## src/rtl/ifu_fetch.sv

```systemverilog
// Instruction fetch unit: owns the PC, picks the next PC from the
// sequential / branch / jump / jump-register sources, validates every
// target against the instruction memory window and stops fetching on
// the first illegal target. Leaving HALT requires a reset.
module ifu_fetch #(
  parameter logic [31:0] PC_RESET = 32'h0000_3000,
  parameter logic [31:0] PC_LAST  = 32'h0000_6FFC
) (
  input  logic        clk,
  input  logic        reset_n,
  input  logic        stall,
  input  logic [1:0]  npc_sel,
  input  logic        br_taken,
  input  logic [15:0] imm16,
  input  logic [25:0] imm26,
  input  logic [31:0] rs_val,
  input  logic [31:0] im_instr,
  output logic [11:0] instr_addr,
  output logic [31:0] pc,
  output logic [31:0] pc_plus4,
  output logic [31:0] instr,
  output logic        halted,
  output logic [31:0] exc_pc,
  output logic [15:0] fetch_cnt
);

  typedef enum logic {
    RUN  = 1'b0,
    HALT = 1'b1
  } state_t;

  localparam logic [1:0] SEL_SEQ = 2'b00;
  localparam logic [1:0] SEL_BR  = 2'b01;
  localparam logic [1:0] SEL_J   = 2'b10;
  localparam logic [1:0] SEL_JR  = 2'b11;

  state_t      state_reg, state_next;
  logic [31:0] pc_reg, pc_next;
  logic        halted_reg, halted_next;
  logic [31:0] exc_pc_reg, exc_pc_next;
  logic [15:0] fetch_cnt_reg, fetch_cnt_next;

  logic [31:0] pc_off;
  logic [31:0] br_off;
  logic [31:0] npc;
  logic        npc_legal;

  // Word offset into the window drives the memory; PC+4 is the link value.
  always_comb begin
    pc_off   = pc_reg - PC_RESET;
    pc_plus4 = pc_reg + 32'd4;
    br_off   = {{14{imm16[15]}}, imm16, 2'b00};
  end

  // Next-PC candidate selection and window/alignment legality check.
  always_comb begin
    npc = pc_plus4;
    case (npc_sel)
      SEL_SEQ: npc = pc_plus4;
      SEL_BR:  npc = br_taken ? (pc_plus4 + br_off) : pc_plus4;
      SEL_J:   npc = {pc_reg[31:28], imm26, 2'b00};
      SEL_JR:  npc = rs_val;
      default: npc = pc_plus4;
    endcase
    npc_legal = (npc[1:0] == 2'b00) && (npc >= PC_RESET) && (npc <= PC_LAST);
  end

  // FSM next-state: advance on a legal target, trap on an illegal one.
  always_comb begin
    state_next     = state_reg;
    pc_next        = pc_reg;
    halted_next    = halted_reg;
    exc_pc_next    = exc_pc_reg;
    fetch_cnt_next = fetch_cnt_reg;
    case (state_reg)
      RUN: begin
        if (!stall) begin
          if (npc_legal) begin
            pc_next = npc;
            if (fetch_cnt_reg != 16'hFFFF) begin
              fetch_cnt_next = fetch_cnt_reg + 16'd1;
            end
          end else begin
            state_next  = HALT;
            halted_next = 1'b1;
            exc_pc_next = npc;
          end
        end
      end
      HALT: begin
        state_next = HALT;
      end
      default: begin
        state_next = RUN;
      end
    endcase
  end

  // State registers; reset wins over stall and over HALT.
  always_ff @(posedge clk) begin
    if (!reset_n) begin
      state_reg     <= RUN;
      pc_reg        <= PC_RESET;
      halted_reg    <= 1'b0;
      exc_pc_reg    <= 32'h0000_0000;
      fetch_cnt_reg <= 16'h0000;
    end else begin
      state_reg     <= state_next;
      pc_reg        <= pc_next;
      halted_reg    <= halted_next;
      exc_pc_reg    <= exc_pc_next;
      fetch_cnt_reg <= fetch_cnt_next;
    end
  end

  // Output drive; decode sees a nop once fetch has stopped.
  always_comb begin
    instr_addr = pc_off[13:2];
    pc         = pc_reg;
    halted     = halted_reg;
    exc_pc     = exc_pc_reg;
    fetch_cnt  = fetch_cnt_reg;
    instr      = (state_reg == HALT) ? 32'h0000_0000 : im_instr;
  end

endmodule

```

## config.mk

```make
export PLATFORM = ihp-sg13g2
export DESIGN_NAME = ifu_fetch
export DESIGN_NICKNAME = d
export VERILOG_FILES = /design/src/rtl/ifu_fetch.sv
export SDC_FILE = /design/constraint.sdc
export NUM_CORES = 1
export LEC_CHECK = 0
export CORE_MARGIN = 30
export CORE_UTILIZATION = 55
export CTS_BUF_LIST = sg13g2_buf_2
export DETAILED_ROUTE_END_ITERATION = 8
export DONT_BUFFER_PORTS = 1
export GPL_ROUTABILITY_DRIVEN = 0
export GPL_TIMING_DRIVEN = 0
export HOLD_SLACK_MARGIN = 0.03
export PLACE_DENSITY = 0.71
export SYNTH_ARGS = -nofsm -noshare
export SYNTH_HDL_FRONTEND = slang
export SYNTH_SLANG_ARGS = --single-unit
```

## constraint.sdc

```tcl
create_clock -name clk -period 4.14 [get_ports clk]
set_input_delay 0.414 -clock clk [delete_from_list [all_inputs] [get_ports clk]]
set_output_delay 0.414 -clock clk [all_outputs]
set_load 0.02 [all_outputs]
```

## ihp-sg13g2_excerpts/config.mk

```make
# Excerpt of ihp-sg13g2/config.mk
# A value set with ?= is a default, which the design's own settings replace.
export DONT_USE_CELLS += \
sg13g2_lgcp_1 \
sg13g2_sighold \
sg13g2_slgcp_1 \
sg13g2_dfrbp_2
export IO_PLACER_V ?= Metal2
export IO_PLACER_H ?= Metal3
export MIN_ROUTING_LAYER    ?= Metal2
export MAX_ROUTING_LAYER    ?= Metal5
```

## ihp-sg13g2_excerpts/tech.lef

```lef
# Excerpt of ihp-sg13g2/lef/sg13g2_tech.lef
LAYER Metal1
  TYPE ROUTING ;
  DIRECTION HORIZONTAL ;
  PITCH 0.42 ;
  WIDTH 0.16 ;
END Metal1
LAYER Metal2
  TYPE ROUTING ;
  DIRECTION VERTICAL ;
  PITCH 0.48 ;
  WIDTH 0.20 ;
END Metal2
LAYER Metal3
  TYPE ROUTING ;
  DIRECTION HORIZONTAL ;
  PITCH 0.42 ;
  WIDTH 0.20 ;
END Metal3
LAYER Metal4
  TYPE ROUTING ;
  DIRECTION VERTICAL ;
  PITCH 0.48 ;
  WIDTH 0.20 ;
END Metal4
LAYER Metal5
  TYPE ROUTING ;
  DIRECTION HORIZONTAL ;
  PITCH 0.42 ;
  WIDTH 0.20 ;
END Metal5
# Excerpt of ihp-sg13g2/lef/sg13g2_stdcell.lef
SITE CoreSite
  CLASS CORE ;
  SIZE 0.48 BY 3.78 ;
END CoreSite
```

## ihp-sg13g2_excerpts/setRC.tcl

```tcl
# Excerpt of ihp-sg13g2/setRC.tcl
# kohm/um and pF/um, for estimates until the routed wires are extracted.
set_layer_rc -layer Metal2 -resistance 2.53519E-03 -capacitance 1.69121E-04
set_layer_rc -layer Metal3 -resistance 1.54329E-03 -capacitance 1.82832E-04
set_layer_rc -layer Metal4 -resistance 6.31424E-04 -capacitance 1.66454E-04
set_layer_rc -layer Metal5 -resistance 6.84051E-04 -capacitance 8.57431E-05
set_wire_rc -signal -resistance 2.07259E-03 -capacitance 1.73072E-04
set_wire_rc -clock -resistance 2.48603E-03 -capacitance 1.44812E-04
```

## ihp-sg13g2_excerpts/cells.lib

```liberty
/* Excerpt of the cell library that the flow read, with its values unchanged. It holds, for a
   selection of cell families, the type with the most total area after synthesis of the first run.
   Some cells of the worst setup path after layout of the first run are included. Delay tables are
   given for some arcs of that path. Further tables are examples, with their first few index points
   only. Everything else is left out. */
/* ihp-sg13g2/lib/sg13g2_stdcell_typ_1p20V_25C.lib */
library (sg13g2_stdcell_typ_1p20V_25C) {
  delay_model : table_lookup;
  capacitive_load_unit (1,pf);
  leakage_power_unit : "1pW";
  time_unit : "1ns";
  voltage_unit : "1V";
  nom_temperature : 25;
  nom_voltage : 1.2;
  operating_conditions (sg13g2_stdcell_typ_1p20V_25C) {
    process : 1;
    temperature : 25;
    voltage : 1.2;
  }
  lu_table_template (TIMING_DELAY_7x7ds1) {
    variable_1 : input_net_transition;
    variable_2 : total_output_net_capacitance;
  }
  power_lut_template (passive_POWER_7x1ds1) {
    variable_1 : input_transition_time;
  }
  cell (sg13g2_a21oi_1) {
    area : 9.072;
    cell_leakage_power : 114.477;
    pin (Y) {
      direction : "output";
      function : "!((A1*A2)+B1)";
    }
    pin (A1) {
      direction : "input";
      capacitance : 0.00301392;
    }
    pin (A2) {
      direction : "input";
      capacitance : 0.00304949;
    }
    pin (B1) {
      direction : "input";
      capacitance : 0.00287829;
    }
  }
  cell (sg13g2_and4_1) {
    area : 14.5152;
    pin (X) {
      direction : "output";
      function : "(A*B*C*D)";
      timing () {
        related_pin : "C";
        timing_sense : positive_unate;
        timing_type : combinational;
        cell_rise (TIMING_DELAY_7x7ds1) {
          index_1 ("0.0186, 0.0966, 0.174, 0.3294, 0.6408, 1.263, 2.5074");
          index_2 ("0.001, 0.0234, 0.039, 0.0648, 0.108, 0.18, 0.3");
          values ( \
            "0.135677, 0.218892, 0.264012, 0.336482, 0.456441, 0.65585, 0.988265", \
            "0.163985, 0.247489, 0.292928, 0.36531, 0.48539, 0.684994, 1.01794", \
            "0.185561, 0.270213, 0.315775, 0.388469, 0.508559, 0.708161, 1.04128", \
            "0.219531, 0.307341, 0.353256, 0.42628, 0.546785, 0.74646, 1.07889", \
            "0.270197, 0.363509, 0.410133, 0.483019, 0.603446, 0.803371, 1.13614", \
            "0.337828, 0.445484, 0.495133, 0.56716, 0.688023, 0.887675, 1.21953", \
            "0.431613, 0.562597, 0.6174, 0.694354, 0.817206, 1.01706, 1.35046" \
          );
        }
      }
    }
    pin (A) {
      direction : "input";
      capacitance : 0.00236977;
    }
    pin (B) {
      direction : "input";
      capacitance : 0.00249579;
    }
    pin (C) {
      direction : "input";
      capacitance : 0.00249119;
    }
    pin (D) {
      direction : "input";
      capacitance : 0.00249915;
    }
  }
  cell (sg13g2_buf_4) {
    area : 14.5152;
    pin (X) {
      direction : "output";
      function : "A";
      timing () {
        related_pin : "A";
        timing_sense : positive_unate;
        timing_type : combinational;
        cell_fall (TIMING_DELAY_7x7ds1) {
          index_1 ("0.0186, 0.0966, 0.174, 0.3294, 0.6408, 1.263, 2.5074");
          index_2 ("0.001, 0.0936, 0.156, 0.2592, 0.432, 0.72, 1.2");
          values ( \
            "0.0624446, 0.126646, 0.162059, 0.219971, 0.3164, 0.47678, 0.744084", \
            "0.0998451, 0.165055, 0.200625, 0.258456, 0.354944, 0.515315, 0.782426", \
            "0.124525, 0.191821, 0.227359, 0.285247, 0.381483, 0.541902, 0.809068", \
            "0.159644, 0.231784, 0.267445, 0.325087, 0.421314, 0.581694, 0.848629", \
            "0.206049, 0.287523, 0.324136, 0.381138, 0.476863, 0.636349, 0.903047", \
            "0.260422, 0.356317, 0.393672, 0.451581, 0.546171, 0.704788, 0.970741", \
            "0.316414, 0.433542, 0.476436, 0.536923, 0.632485, 0.792146, 1.05667" \
          );
        }
      }
    }
    pin (A) {
      direction : "input";
      capacitance : 0.00370215;
    }
  }
  cell (sg13g2_dfrbpq_1) {
    area : 48.9888;
    cell_leakage_power : 510.516;
    pin (Q) {
      direction : "output";
      function : "IQ";
    }
    pin (CLK) {
      direction : "input";
      capacitance : 0.00276968;
      internal_power () {
        rise_power (passive_POWER_7x1ds1) {
          index_1 ("0.0186, 0.0966, 0.174");
          values ( \
            "0.0110468, 0.0106605, 0.0106869" \
          );
        }
      }
    }
    pin (D) {
      direction : "input";
      capacitance : 0.00141962;
    }
    pin (RESET_B) {
      direction : "input";
      capacitance : 0.00508666;
    }
    ff (IQ,IQN) {
      clear : "RESET_B'";
      clocked_on : "CLK";
      next_state : "D";
    }
  }
  cell (sg13g2_mux2_1) {
    area : 18.144;
    cell_leakage_power : 246.339;
    pin (X) {
      direction : "output";
      function : "(!S*A0)+(S*A1)";
    }
    pin (A0) {
      direction : "input";
      capacitance : 0.00278055;
    }
    pin (A1) {
      direction : "input";
      capacitance : 0.00288461;
    }
    pin (S) {
      direction : "input";
      capacitance : 0.00505031;
    }
  }
  cell (sg13g2_nand3_1) {
    area : 9.072;
    cell_leakage_power : 87.1848;
    pin (Y) {
      direction : "output";
      function : "!(A*B*C)";
    }
    pin (A) {
      direction : "input";
      capacitance : 0.00287977;
    }
    pin (B) {
      direction : "input";
      capacitance : 0.00300949;
    }
    pin (C) {
      direction : "input";
      capacitance : 0.00297917;
    }
  }
  cell (sg13g2_nand4_1) {
    area : 10.8864;
    pin (Y) {
      direction : "output";
      function : "!(A*B*C*D)";
      timing () {
        related_pin : "D";
        timing_sense : negative_unate;
        timing_type : combinational;
        cell_fall (TIMING_DELAY_7x7ds1) {
          index_1 ("0.0186, 0.0966, 0.174, 0.3294, 0.6408, 1.263, 2.5074");
          index_2 ("0.001, 0.0234, 0.039, 0.0648, 0.108, 0.18, 0.3");
          values ( \
            "0.0829563, 0.26089, 0.383439, 0.585524, 0.924268, 1.4886, 2.429", \
            "0.108794, 0.289985, 0.412895, 0.615797, 0.954387, 1.51909, 2.45905", \
            "0.1265, 0.313436, 0.436884, 0.639755, 0.978807, 1.54337, 2.48389", \
            "0.15249, 0.354015, 0.480567, 0.684932, 1.02435, 1.58912, 2.53059", \
            "0.187634, 0.422377, 0.557601, 0.77073, 1.11463, 1.68012, 2.62139", \
            "0.228723, 0.531543, 0.685669, 0.918641, 1.28188, 1.86062, 2.80524", \
            "0.284925, 0.693449, 0.885356, 1.15815, 1.56272, 2.18255, 3.1595" \
          );
        }
      }
    }
    pin (A) {
      direction : "input";
      capacitance : 0.00287103;
    }
    pin (B) {
      direction : "input";
      capacitance : 0.00301034;
    }
    pin (C) {
      direction : "input";
      capacitance : 0.00302907;
    }
    pin (D) {
      direction : "input";
      capacitance : 0.00299934;
    }
  }
  cell (sg13g2_o21ai_1) {
    area : 9.072;
    cell_leakage_power : 126.64;
    pin (Y) {
      direction : "output";
      function : "!((A1+A2)*B1)";
    }
    pin (A1) {
      direction : "input";
      capacitance : 0.00337155;
    }
    pin (A2) {
      direction : "input";
      capacitance : 0.0033406;
    }
    pin (B1) {
      direction : "input";
      capacitance : 0.00320963;
    }
  }
}
```

* Use of the excerpt's cells after synthesis of the first run
** Instances and area
- dfrbpq_1 :: number 82, area of all instances 4017.1 um2
- mux2_1 :: number 52, area of all instances 943.5 um2
- o21ai_1 :: number 104, area of all instances 943.5 um2
- a21oi_1 :: number 87, area of all instances 789.3 um2
- nand3_1 :: number 82, area of all instances 743.9 um2
- nand4_1 :: number 42, area of all instances 457.2 um2
- and4_1 :: number 17, area of all instances 246.8 um2
- buf_4 :: number 13, area of all instances 188.7 um2
- other types (28) :: number 814, area of all instances 7584.9 um2
- all cells :: number 1293, area of all instances 15914.9 um2

* Cell delays on the worst setup path of the routed design of the first run
Extracted parasitics: loads include the wires, and delays are computed at the effective capacitance, not at the whole load.
** Launch
- Path kind :: register to register
- Clock arrival at the launching flip-flop :: 0.3485 ns
** Arc by arc
- dfrbpq_2 :: pins CLK to Q, transitions rise to rise, input wire delay 0.0000 ns, input transition 0.0647 ns, fanout 3, output load 0.0370 pF, cell delay 0.2456 ns
- buf_8 :: pins A to X, transitions rise to rise, input wire delay 0.0002 ns, input transition 0.0853 ns, fanout 3, output load 0.0182 pF, cell delay 0.0950 ns
- and4_1 :: pins C to X, transitions rise to rise, input wire delay 0.0000 ns, input transition 0.0254 ns, fanout 2, output load 0.0219 pF, cell delay 0.2155 ns
- buf_4 :: pins A to X, transitions rise to rise, input wire delay 0.0005 ns, input transition 0.1131 ns, fanout 3, output load 0.0178 pF, cell delay 0.1328 ns
- buf_2 :: pins A to X, transitions rise to rise, input wire delay 0.0000 ns, input transition 0.0379 ns, fanout 8, output load 0.0420 pF, cell delay 0.1278 ns
- nand4_1 :: pins B to Y, transitions rise to fall, input wire delay 0.0006 ns, input transition 0.0943 ns, fanout 3, output load 0.0226 pF, cell delay 0.2733 ns
- mux2_1 :: pins S to X, transitions fall to fall, input wire delay 0.0006 ns, input transition 0.2838 ns, fanout 1, output load 0.0036 pF, cell delay 0.1926 ns
- a221oi_1 :: pins C1 to Y, transitions fall to rise, input wire delay 0.0000 ns, input transition 0.0372 ns, fanout 1, output load 0.0049 pF, cell delay 0.0972 ns
- buf_2 :: pins A to X, transitions rise to rise, input wire delay 0.0001 ns, input transition 0.1301 ns, fanout 8, output load 0.0417 pF, cell delay 0.1675 ns
- o21ai_1 :: pins B1 to Y, transitions rise to fall, input wire delay 0.0003 ns, input transition 0.0951 ns, fanout 1, output load 0.0113 pF, cell delay 0.1027 ns
- o21ai_1 :: pins A2 to Y, transitions fall to rise, input wire delay 0.0002 ns, input transition 0.0987 ns, fanout 1, output load 0.0056 pF, cell delay 0.1222 ns
- buf_4 :: pins A to X, transitions rise to rise, input wire delay 0.0001 ns, input transition 0.0986 ns, fanout 7, output load 0.0368 pF, cell delay 0.1426 ns
- (+4 left out)
- nand3_1 :: pins C to Y, transitions rise to fall, input wire delay 0.0000 ns, input transition 0.0529 ns, fanout 2, output load 0.0178 pF, cell delay 0.1715 ns
- a221oi_1 :: pins A2 to Y, transitions fall to rise, input wire delay 0.0004 ns, input transition 0.1959 ns, fanout 1, output load 0.0049 pF, cell delay 0.2097 ns
- nand4_1 :: pins D to Y, transitions rise to fall, input wire delay 0.0000 ns, input transition 0.1356 ns, fanout 2, output load 0.0091 pF, cell delay 0.1842 ns
- buf_2 :: pins A to X, transitions fall to fall, input wire delay 0.0001 ns, input transition 0.1419 ns, fanout 3, output load 0.0110 pF, cell delay 0.1251 ns
- or4_1 :: pins A to X, transitions fall to fall, input wire delay 0.0001 ns, input transition 0.0333 ns, fanout 1, output load 0.0050 pF, cell delay 0.2068 ns
- buf_1 :: pins A to X, transitions fall to fall, input wire delay 0.0000 ns, input transition 0.0502 ns, fanout 2, output load 0.0080 pF, cell delay 0.0833 ns
- buf_4 :: pins A to X, transitions fall to fall, input wire delay 0.0001 ns, input transition 0.0344 ns, fanout 3, output load 0.0197 pF, cell delay 0.0829 ns
- buf_2 :: pins A to X, transitions fall to fall, input wire delay 0.0001 ns, input transition 0.0295 ns, fanout 8, output load 0.0430 pF, cell delay 0.1223 ns
- buf_2 :: pins A to X, transitions fall to fall, input wire delay 0.0006 ns, input transition 0.0781 ns, fanout 3, output load 0.0176 pF, cell delay 0.1112 ns
- buf_4 :: pins A to X, transitions fall to fall, input wire delay 0.0003 ns, input transition 0.0401 ns, fanout 8, output load 0.0597 pF, cell delay 0.1120 ns
- o21ai_1 :: pins A2 to Y, transitions fall to rise, input wire delay 0.0033 ns, input transition 0.0603 ns, fanout 1, output load 0.0047 pF, cell delay 0.1011 ns
- a21oi_1 :: pins A1 to Y, transitions rise to fall, input wire delay 0.0000 ns, input transition 0.0947 ns, fanout 1, output load 0.0062 pF, cell delay 0.0930 ns
** At the end point
- Arrival time :: 4.2607 ns
- Data required time :: 4.3814 ns
- Path slack :: 0.1207 ns

==> results of run 1 <==
through the flow:
step / utilization (%) / hold slack, ns / setup WS [ns] / instance area [um2]
2_1_floorplan: - / 0.3297 / 1.041 / 16500
3_3_place_gp: 58.56 / 0.3626 / 0.2883 / 16500
3_5_place_dp: 60.78 / 0.3655 / -0.5092 / 17130
4_1_cts: 61.99 / 0.2023 / 0.02517 / 17470
5_1_grt: 63.16 / 0.1752 / -0.04091 / 17800
6_report: 63.16 / 0.2327 / 0.1207 / 17800
synth_stat cells, types with 4 or more instances:
master / number
a21o_1: 27
a21oi_1: 87
a221oi_1: 30
a22oi_1: 28
and2_1: 68
and3_1: 19
and4_1: 17
buf_1: 98
buf_2: 32
buf_4: 13
dfrbpq_1: 82
inv_1: 70
mux2_1: 52
mux4_1: 4
nand2_1: 91
nand2b_1: 17
nand3_1: 82
nand3b_1: 7
nand4_1: 42
nor2_1: 98
nor2b_1: 41
nor3_1: 69
nor4_1: 20
nor4_2: 4
o21ai_1: 104
or2_1: 19
or3_1: 7
or4_1: 7
xnor2_1: 41
xor2_1: 9
timing repair:
| action | 4_1_cts | 5_1_grt |
|---|---|---|
| setup endpoints to repair | 73 | 67 |
| gates resized for setup | 15 | 25 |
| hold buffers | 0 | 0 |
| setup buffers | 9 | 25 |
| pin swaps | 6 | 16 |
worst max-delay path by stage:
stage            from             to  slack, ns  cells after the start
3_3_place_gp    pc[8]     exc_pc[23]       0.29                     21
4_1_cts         pc[3]     exc_pc[21]       0.03                     21
5_1_grt         pc[3]     exc_pc[13]      -0.04                     25
3_5_place_dp    pc[4]     exc_pc[15]      -0.51                     23
2_1_floorplan  pc[11]  fetch_cnt[14]       1.04                     22
6_report        pc[4]          pc[7]       0.12                     27
worst max-delay path, stage by stage (launching register included):
cell and delay (ns):
dfrbpq_2 0.25, buf_8 0.09, and4_1 0.22, buf_4 0.13, buf_2 0.13, nand4_1 0.27
mux2_1 0.19, a221oi_1 0.10, buf_2 0.17, o21ai_1 0.10, o21ai_1 0.12, buf_4 0.14
buf_4 0.10, buf_2 0.12, nand3_1 0.10, nand3_1 0.07, nand3_1 0.17, a221oi_1 0.21
nand4_1 0.18, buf_2 0.13, or4_1 0.21, buf_1 0.08, buf_4 0.08, buf_2 0.12
buf_2 0.11, buf_4 0.11, o21ai_1 0.10, a21oi_1 0.09
cells by family after synthesis:
kind of cell              synth area share [%]
AOI/OAI and AO/OA                        17.69
xor gates and xnor gates                 4.560
buffers and inverters                    10.07
DFF                                      25.24
muxes                                    6.886
other                                  0.04560
and+or+nand+nor                          35.51
layout by cell type (no fill, tap or decap), types with 9 or more instances in the layout:
master	n
nand2b_1	17
mux2_1	51
a22oi_1	28
and3_1	19
nand2_1	90
nand3_1	82
nor3_1	69
a21oi_1	87
buf_4	22
dfrbpq_1	77
or2_1	19
nor2_1	96
buf_1	197
and2_1	68
buf_2	63
inv_1	84
a221oi_1	30
nor4_1	16
xnor2_1	41
tiehi	82
and4_1	17
o21ai_1	104
a21o_1	27
xor2_1	9
nor2b_1	41
nand4_1	42
metal layers:
metal	routed length [um]	GRT usage [%]
Metal5	220	0.1463
Metal3	25970	21.78
Metal2	24830	31.79
Metal4	4827	1.418
power by group:
group	internal, mW	switching (mW)	total (mW)
clock	0.0907	0.205	0.296
combinational	0.108	0.208	0.316
sequential	1.08	0.0252	1.11
layout make-up:
cell class | instances | share of cell area, %
multi-input combinational | 995 | 58.12
timing repair buffer | 123 | 5.464
clock inverter | 14 | 0.4281
clock buffer | 17 | 0.8665
tie | 82 | 3.344
inverter | 71 | 2.181
buffer | 144 | 6.972
sequential | 82 | 22.62
==> flow_metrics.env, run 1 <==
export IMPL_clk_latency_ns=0.38
export IMPL_holdPathEnd="state_reg"
export IMPL_cp_end_kind="flip-flop"
export IMPL_taps=0
export IMPL_rrSetupSlack_ns=0.12
export IMPL_area_growth_pct=11.83
export IMPL_critical_path_class="flip-flop to flip-flop"
export IMPL_syn_area_mm2=0.01592
export IMPL_reg2reg_depth=27
export IMPL_initial_utilization_pct=56.48
export IMPL_regArea_mm2=0.004026
export IMPL_clk_path_buf_depth=2
export IMPL_cts_sinks=82
export IMPL_p_leak_nw=707.3
export IMPL_synthCells=1293
export IMPL_grtUsageTotal_pct=13.49
export IMPL_ys_ff_latch=82
export IMPL_worst_pin_slew_ns=0.4770
export IMPL_grt_overflow_total=0
export IMPL_die_area_mm2=0.05295
export IMPL_cts_root_buf="buf_2"
export IMPL_dp_cells=1460
export IMPL_period_needed_ns=4.019
export IMPL_reg2reg_from="pc[4]"
export IMPL_syn_area_per_cell_um2=12.31
export IMPL_drtPass1Iterations=5
export IMPL_fin_total_pwr_mw=1.719
export IMPL_num_io_pins=269
export IMPL_critical_path_required_ns=4.38
export IMPL_drcViolationCount=0
export IMPL_antennaDiodeCount=0
export IMPL_grt_max_degree=17
export IMPL_synth_area_leader_cell="dfrbpq_1"
export IMPL_skew_ns=0.03494
export IMPL_place_hpwl_mm=46.70
export IMPL_tns_ns=0
export IMPL_crit_path_start_kind="flip-flop"
export IMPL_power_density_mw_per_mm2=96.59
export IMPL_die_x_um=230.1
export IMPL_grt_pass1_vias=9794
export IMPL_initialDrtViolationCount=905
export IMPL_worstReg2RegEnd="pc[7]"
export IMPL_n_fill_cell=1602
export IMPL_grt_pass1_wl_mm=77.78
export IMPL_cts_made_buffers=17
export IMPL_clk_pin_slew_worst_paths_ns=0.08
export IMPL_port_buffers=0
export IMPL_cap_violations=0
export IMPL_hold_path_startpoint="stall"
export IMPL_wire_per_inst_um=36.55
export IMPL_die_h_um=230.1
export IMPL_path_max_fanout=8
export IMPL_stdcell_count=1528
export IMPL_vias_per_cell=6.933
export IMPL_synthTopCellsByArea="dfrbpq_1 (25%), mux2_1 (5.9%), o21ai_1 (5.9%)"
export IMPL_max_freq_mhz=248.8
export IMPL_antenna_found_initial=0
export IMPL_nNetsFinal=1628
export IMPL_outcome="finished, violations left"
export IMPL_drv_fanout=1
export IMPL_peakVddDrop_mv=2.267
export IMPL_synth_top_area_share_pct=25.24
export IMPL_yosys_warnings=1
export IMPL_maxSlewHeadroom_pct=80.98
export IMPL_ant_nets=0
export IMPL_cts_tree="done"
export IMPL_synthFlopType="dfrbpq_1"
export IMPL_final_setup_viol_count=0
export IMPL_fin_crit_sh_pct=97.08
export IMPL_vias=10594
export IMPL_layout_drive_gt1_share_pct=7.199
export IMPL_yosysUniqueCellTypes=36
export IMPL_holdPathStages=3
export IMPL_worstHoldPathType="input port to flip-flop"
export IMPL_drv_slew=0
export IMPL_arrival_ns=4.26
export IMPL_core_area_mm2=0.02818
export IMPL_htreeDepth=4
export IMPL_fp_row_count=44
export IMPL_multi_input_area_mm2=0.01035
export IMPL_violations="max-fanout violations"
export IMPL_ys_seq_area_share_pct=25.24
export IMPL_hold_viol_final=0
export IMPL_wl_mm=55.84
(Power assumes the default switching activity.)
==> run 2: changes to the inputs <==
--- a/config.mk
+++ b/config.mk
@@ -5,6 +5,7 @@
 export SDC_FILE = /design/constraint.sdc
 export NUM_CORES = 1
 export LEC_CHECK = 0
+export ABC_AREA = 1
 export CORE_MARGIN = 30
 export CORE_UTILIZATION = 55
 export CTS_BUF_LIST = sg13g2_buf_2
@@ -13,7 +14,7 @@
 export GPL_ROUTABILITY_DRIVEN = 0
 export GPL_TIMING_DRIVEN = 0
 export HOLD_SLACK_MARGIN = 0.03
-export PLACE_DENSITY = 0.71
+export PLACE_DENSITY = 0.72
 export SYNTH_ARGS = -nofsm -noshare
 export SYNTH_HDL_FRONTEND = slang
 export SYNTH_SLANG_ARGS = --single-unit
==> run 2 against run 1 <==
The flow finishes with violations (max-fanout violations, negative setup slack). Clock power shrank 2%. Sequential share of layout area grew 3.4 points. Critical path type unchanged. Synthesized area shrank 24%. Synthesized cell count shrank 19%. First-iteration DRC count shrank 38%. Non-clock buffer count shrank 33. Critical path depth grew 17. Sequential power is essentially flat. Total power shrank 4.2%.
==> flow_metrics.env, run 2 <==
export IMPL_seq_power_share_pct=66.9
export IMPL_p_clk_share_pct=17.5
export IMPL_p_leak_nw=476.4
export IMPL_ctsHoldBuffers=0
export IMPL_die_h_um=208.5
export IMPL_cts_sinks=82
export IMPL_switching_share_pct=23.16
export IMPL_grt_pass1_wl_mm=52.94
export IMPL_ys_seq_area_share_pct=33.14
export IMPL_grtUsageTotal_pct=11.17
export IMPL_maxSlewHeadroom_pct=83.15
export IMPL_max_freq_mhz=233.8
export IMPL_port_buffers=0
export IMPL_antenna_found_initial=0
export IMPL_crit_slowest_cell="dfrbpq_2"
export IMPL_syn_area_per_cell_um2=11.60
export IMPL_area_growth_pct=27.36
export IMPL_vias=7705
export IMPL_num_io_pins=269
export IMPL_arrival_ns=4.52
export IMPL_max_stage_delay_ns=0.25
export IMPL_die_x_um=208.5
export IMPL_syn_area_mm2=0.01212
export IMPL_cap_violations=0
export IMPL_period_needed_ns=4.277
export IMPL_switchingPower_mw=0.3815
export IMPL_critical_path_required_ns=4.39
export IMPL_skew_ns=0.02951
export IMPL_rsz0062_at_grt="true"
export IMPL_final_setup_viol_count=61
export IMPL_mostFrequentLayoutCells="buf_1 (188), nand2_1 (155), inv_1 (133)"
export IMPL_synth_comb_area_leader="simple AND/OR/NAND/NOR gates"
export IMPL_drcViolationCount=0
export IMPL_place_hpwl_mm=31.12
export IMPL_initial_utilization_pct=55.62
export IMPL_synth_xor_area_share_pct=4.910
export IMPL_whs_ns=0.1871
export IMPL_clk_pin_slew_worst_paths_ns=0.07
export IMPL_ant_nets=0
export IMPL_yosysUniqueCellTypes=32
export IMPL_antennaDiodeCount=0
export IMPL_yosys_area_share_simple_pct=39.04
export IMPL_htreeDepth=4
export IMPL_grt_overflow_total=0
export IMPL_final_common_cell="buf_1"
export IMPL_critical_path_class="flip-flop to flip-flop"
export IMPL_wl_metal2_mm=20.19
export IMPL_synth_compound_area_share_pct=12.57
export IMPL_crit_path_start_kind="flip-flop"
export IMPL_synth_area_leader_cell="dfrbpq_1"
export IMPL_worstHoldPathType="input port to flip-flop"
export IMPL_cts_root_buf="buf_2"
export IMPL_layout_drive_gt1_share_pct=16.63
export IMPL_power_density_mw_per_mm2=106.7
export IMPL_drv_fanout=1
export IMPL_grt_max_degree=17
export IMPL_wl_mm=39.53
export IMPL_yosys_warnings=1
export IMPL_cts_made_buffers=17
export IMPL_grt_pass1_vias=7031
export IMPL_critPathMostFrequentCell="nand2_2"
export IMPL_violations="max-fanout violations, negative setup slack"
export IMPL_worst_pin_slew_ns=0.4226
export IMPL_cts_tree="done"
export IMPL_pwr_share_comb_pct=15.5
export IMPL_synthMuxAreaShare_pct=0
export IMPL_initialDrtViolationCount=560
export IMPL_final_core_util_pct=70.84
export IMPL_wl_metal4_mm=1.779
export IMPL_synthCells=1045
export IMPL_drtPass1Iterations=5
export IMPL_synth_top_area_share_pct=33.14
export IMPL_vias_per_cell=5.798
export IMPL_clk_path_buf_depth=2
export IMPL_n_fill_cell=1143
export IMPL_route_metal3_wl_mm=17.50
export IMPL_die_area_mm2=0.04346
export IMPL_ys_ff_latch=82
export IMPL_cp_end_kind="flip-flop"
export IMPL_path_max_fanout=8
export IMPL_fin_ws_ns=-0.1370
export IMPL_tns_ns=-4.209
export IMPL_wire_per_inst_um=29.74
export IMPL_core_area_mm2=0.02179
export IMPL_ys_top_cells_by_count="nand2_1 (201), inv_1 (126), nor2_1 (113)"
export IMPL_intPower_mw=1.266
export IMPL_fp_row_count=39
export IMPL_synthFlopType="dfrbpq_1"
export IMPL_clk_latency_ns=0.37
export IMPL_taps=0
export IMPL_fin_total_pwr_mw=1.648
export IMPL_nNetsFinal=1429
export IMPL_synth_most_common_cell="nand2_1"
export IMPL_hold_viol_final=0
export IMPL_dpl_worst_slack_ns=-0.9709
export IMPL_drv_slew=0
export IMPL_peakVddDrop_mv=1.652
export IMPL_synthTopCellsByArea="dfrbpq_1 (33%), nand2_1 (12%), a21oi_1 (7.0%)"
export IMPL_fin_crit_sh_pct=103.3
export IMPL_outcome="finished, violations left"
==> run 2: changes by cell type after synthesis, sizes merged, moves of 24 or more <==
cell | previous run | this run
nand2 | 93 | 220
buf | 144 | 62
o21ai | 104 | 30
and2 | 68 | 2
inv | 71 | 129
mux2 | 52 | 0
nand4 | 42 | 7
nor2b | 41 | 70
a21o | 27 | 1
nor3 | 71 | 46
nor4 | 24 | 0
==> run 2: cell type report <==
cell class	instances	area [um2]	area share (%)
Clock buffer	17	154.2	0.9989
Timing Repair Buffer	172	1793	11.61
Clock inverter	14	76.20	0.4936
Inverter	129	742.1	4.807
Buffer	62	687.7	4.454
Multi-Input combinational cell	771	7368	47.73
Tie cell	82	595.1	3.855
Sequential cell	82	4023	26.05
==> run 2: cell families after synthesis <==
logic type	after synthesis
AND/OR/NAND/NOR	573
buffers and inverters	191
AO/OA/AOI/OAI	157
flip-flops	82
XOR/XNOR	41
other	1
==> run 2: critical path, delay by kind of cell (launching register included) <==
family                 cells  cell delay, ns
and+or+nand+nor           35            3.13
DFF                        1            0.25
buffers and inverters      9            0.79
==> run 2: layer usage <==
metal / GRT usage, % / vias to the layer above / share of wire, %
Metal5: 0 / - / 0.13
Metal4: 0.4632 / 6 / 4.5
Metal3: 18.22 / 299 / 44
Metal2: 26.98 / 3550 / 51
Metal1: - / 3850 / -
==> run 2: what timing repair did <==
action | in CTS | in global routing
pin swaps | 24 | 48
resized for setup | 41 | 170
setup buffers | 59 | 69
setup endpoints to repair | 82 | 83
endpoints found under the hold margin | 0 | 0
==> run 2: stage by stage <==
step,std cells,area (um2)
3_3_place_gp,1126,12710
4_1_cts,1261,13890
5_1_grt,1329,15440
3_5_place_dp,1172,13040
6_report,1329,15440
2_1_floorplan,1126,12710
==> run 2: power groups by stage <==
stage / combinational, mW / clock (mW) / sequential (mW)
6_report: 0.256 / 0.289 / 1.10
5_1_grt: 0.278 / 0.324 / 1.10
4_1_cts: 0.208 / 0.295 / 1.10
3_5_place_dp: 0.199 / 0 / 1.13
3_3_place_gp: 0.186 / 0 / 1.13
2_1_floorplan: 0.143 / 0 / 1.12
==> run 2: worst paths after layout <==
check / from / endpoint / slack [ns] / depth (start not counted)
hold reg to reg: exc_pc[2] / exc_pc[2] / 0.38 / 2
setup / recovery: pc[2] / fetch_cnt[11] / -0.14 / 44
setup reg to reg: pc[2] / fetch_cnt[11] / -0.14 / 44
hold / removal: reset_n / exc_pc[0] / 0.19 / 2
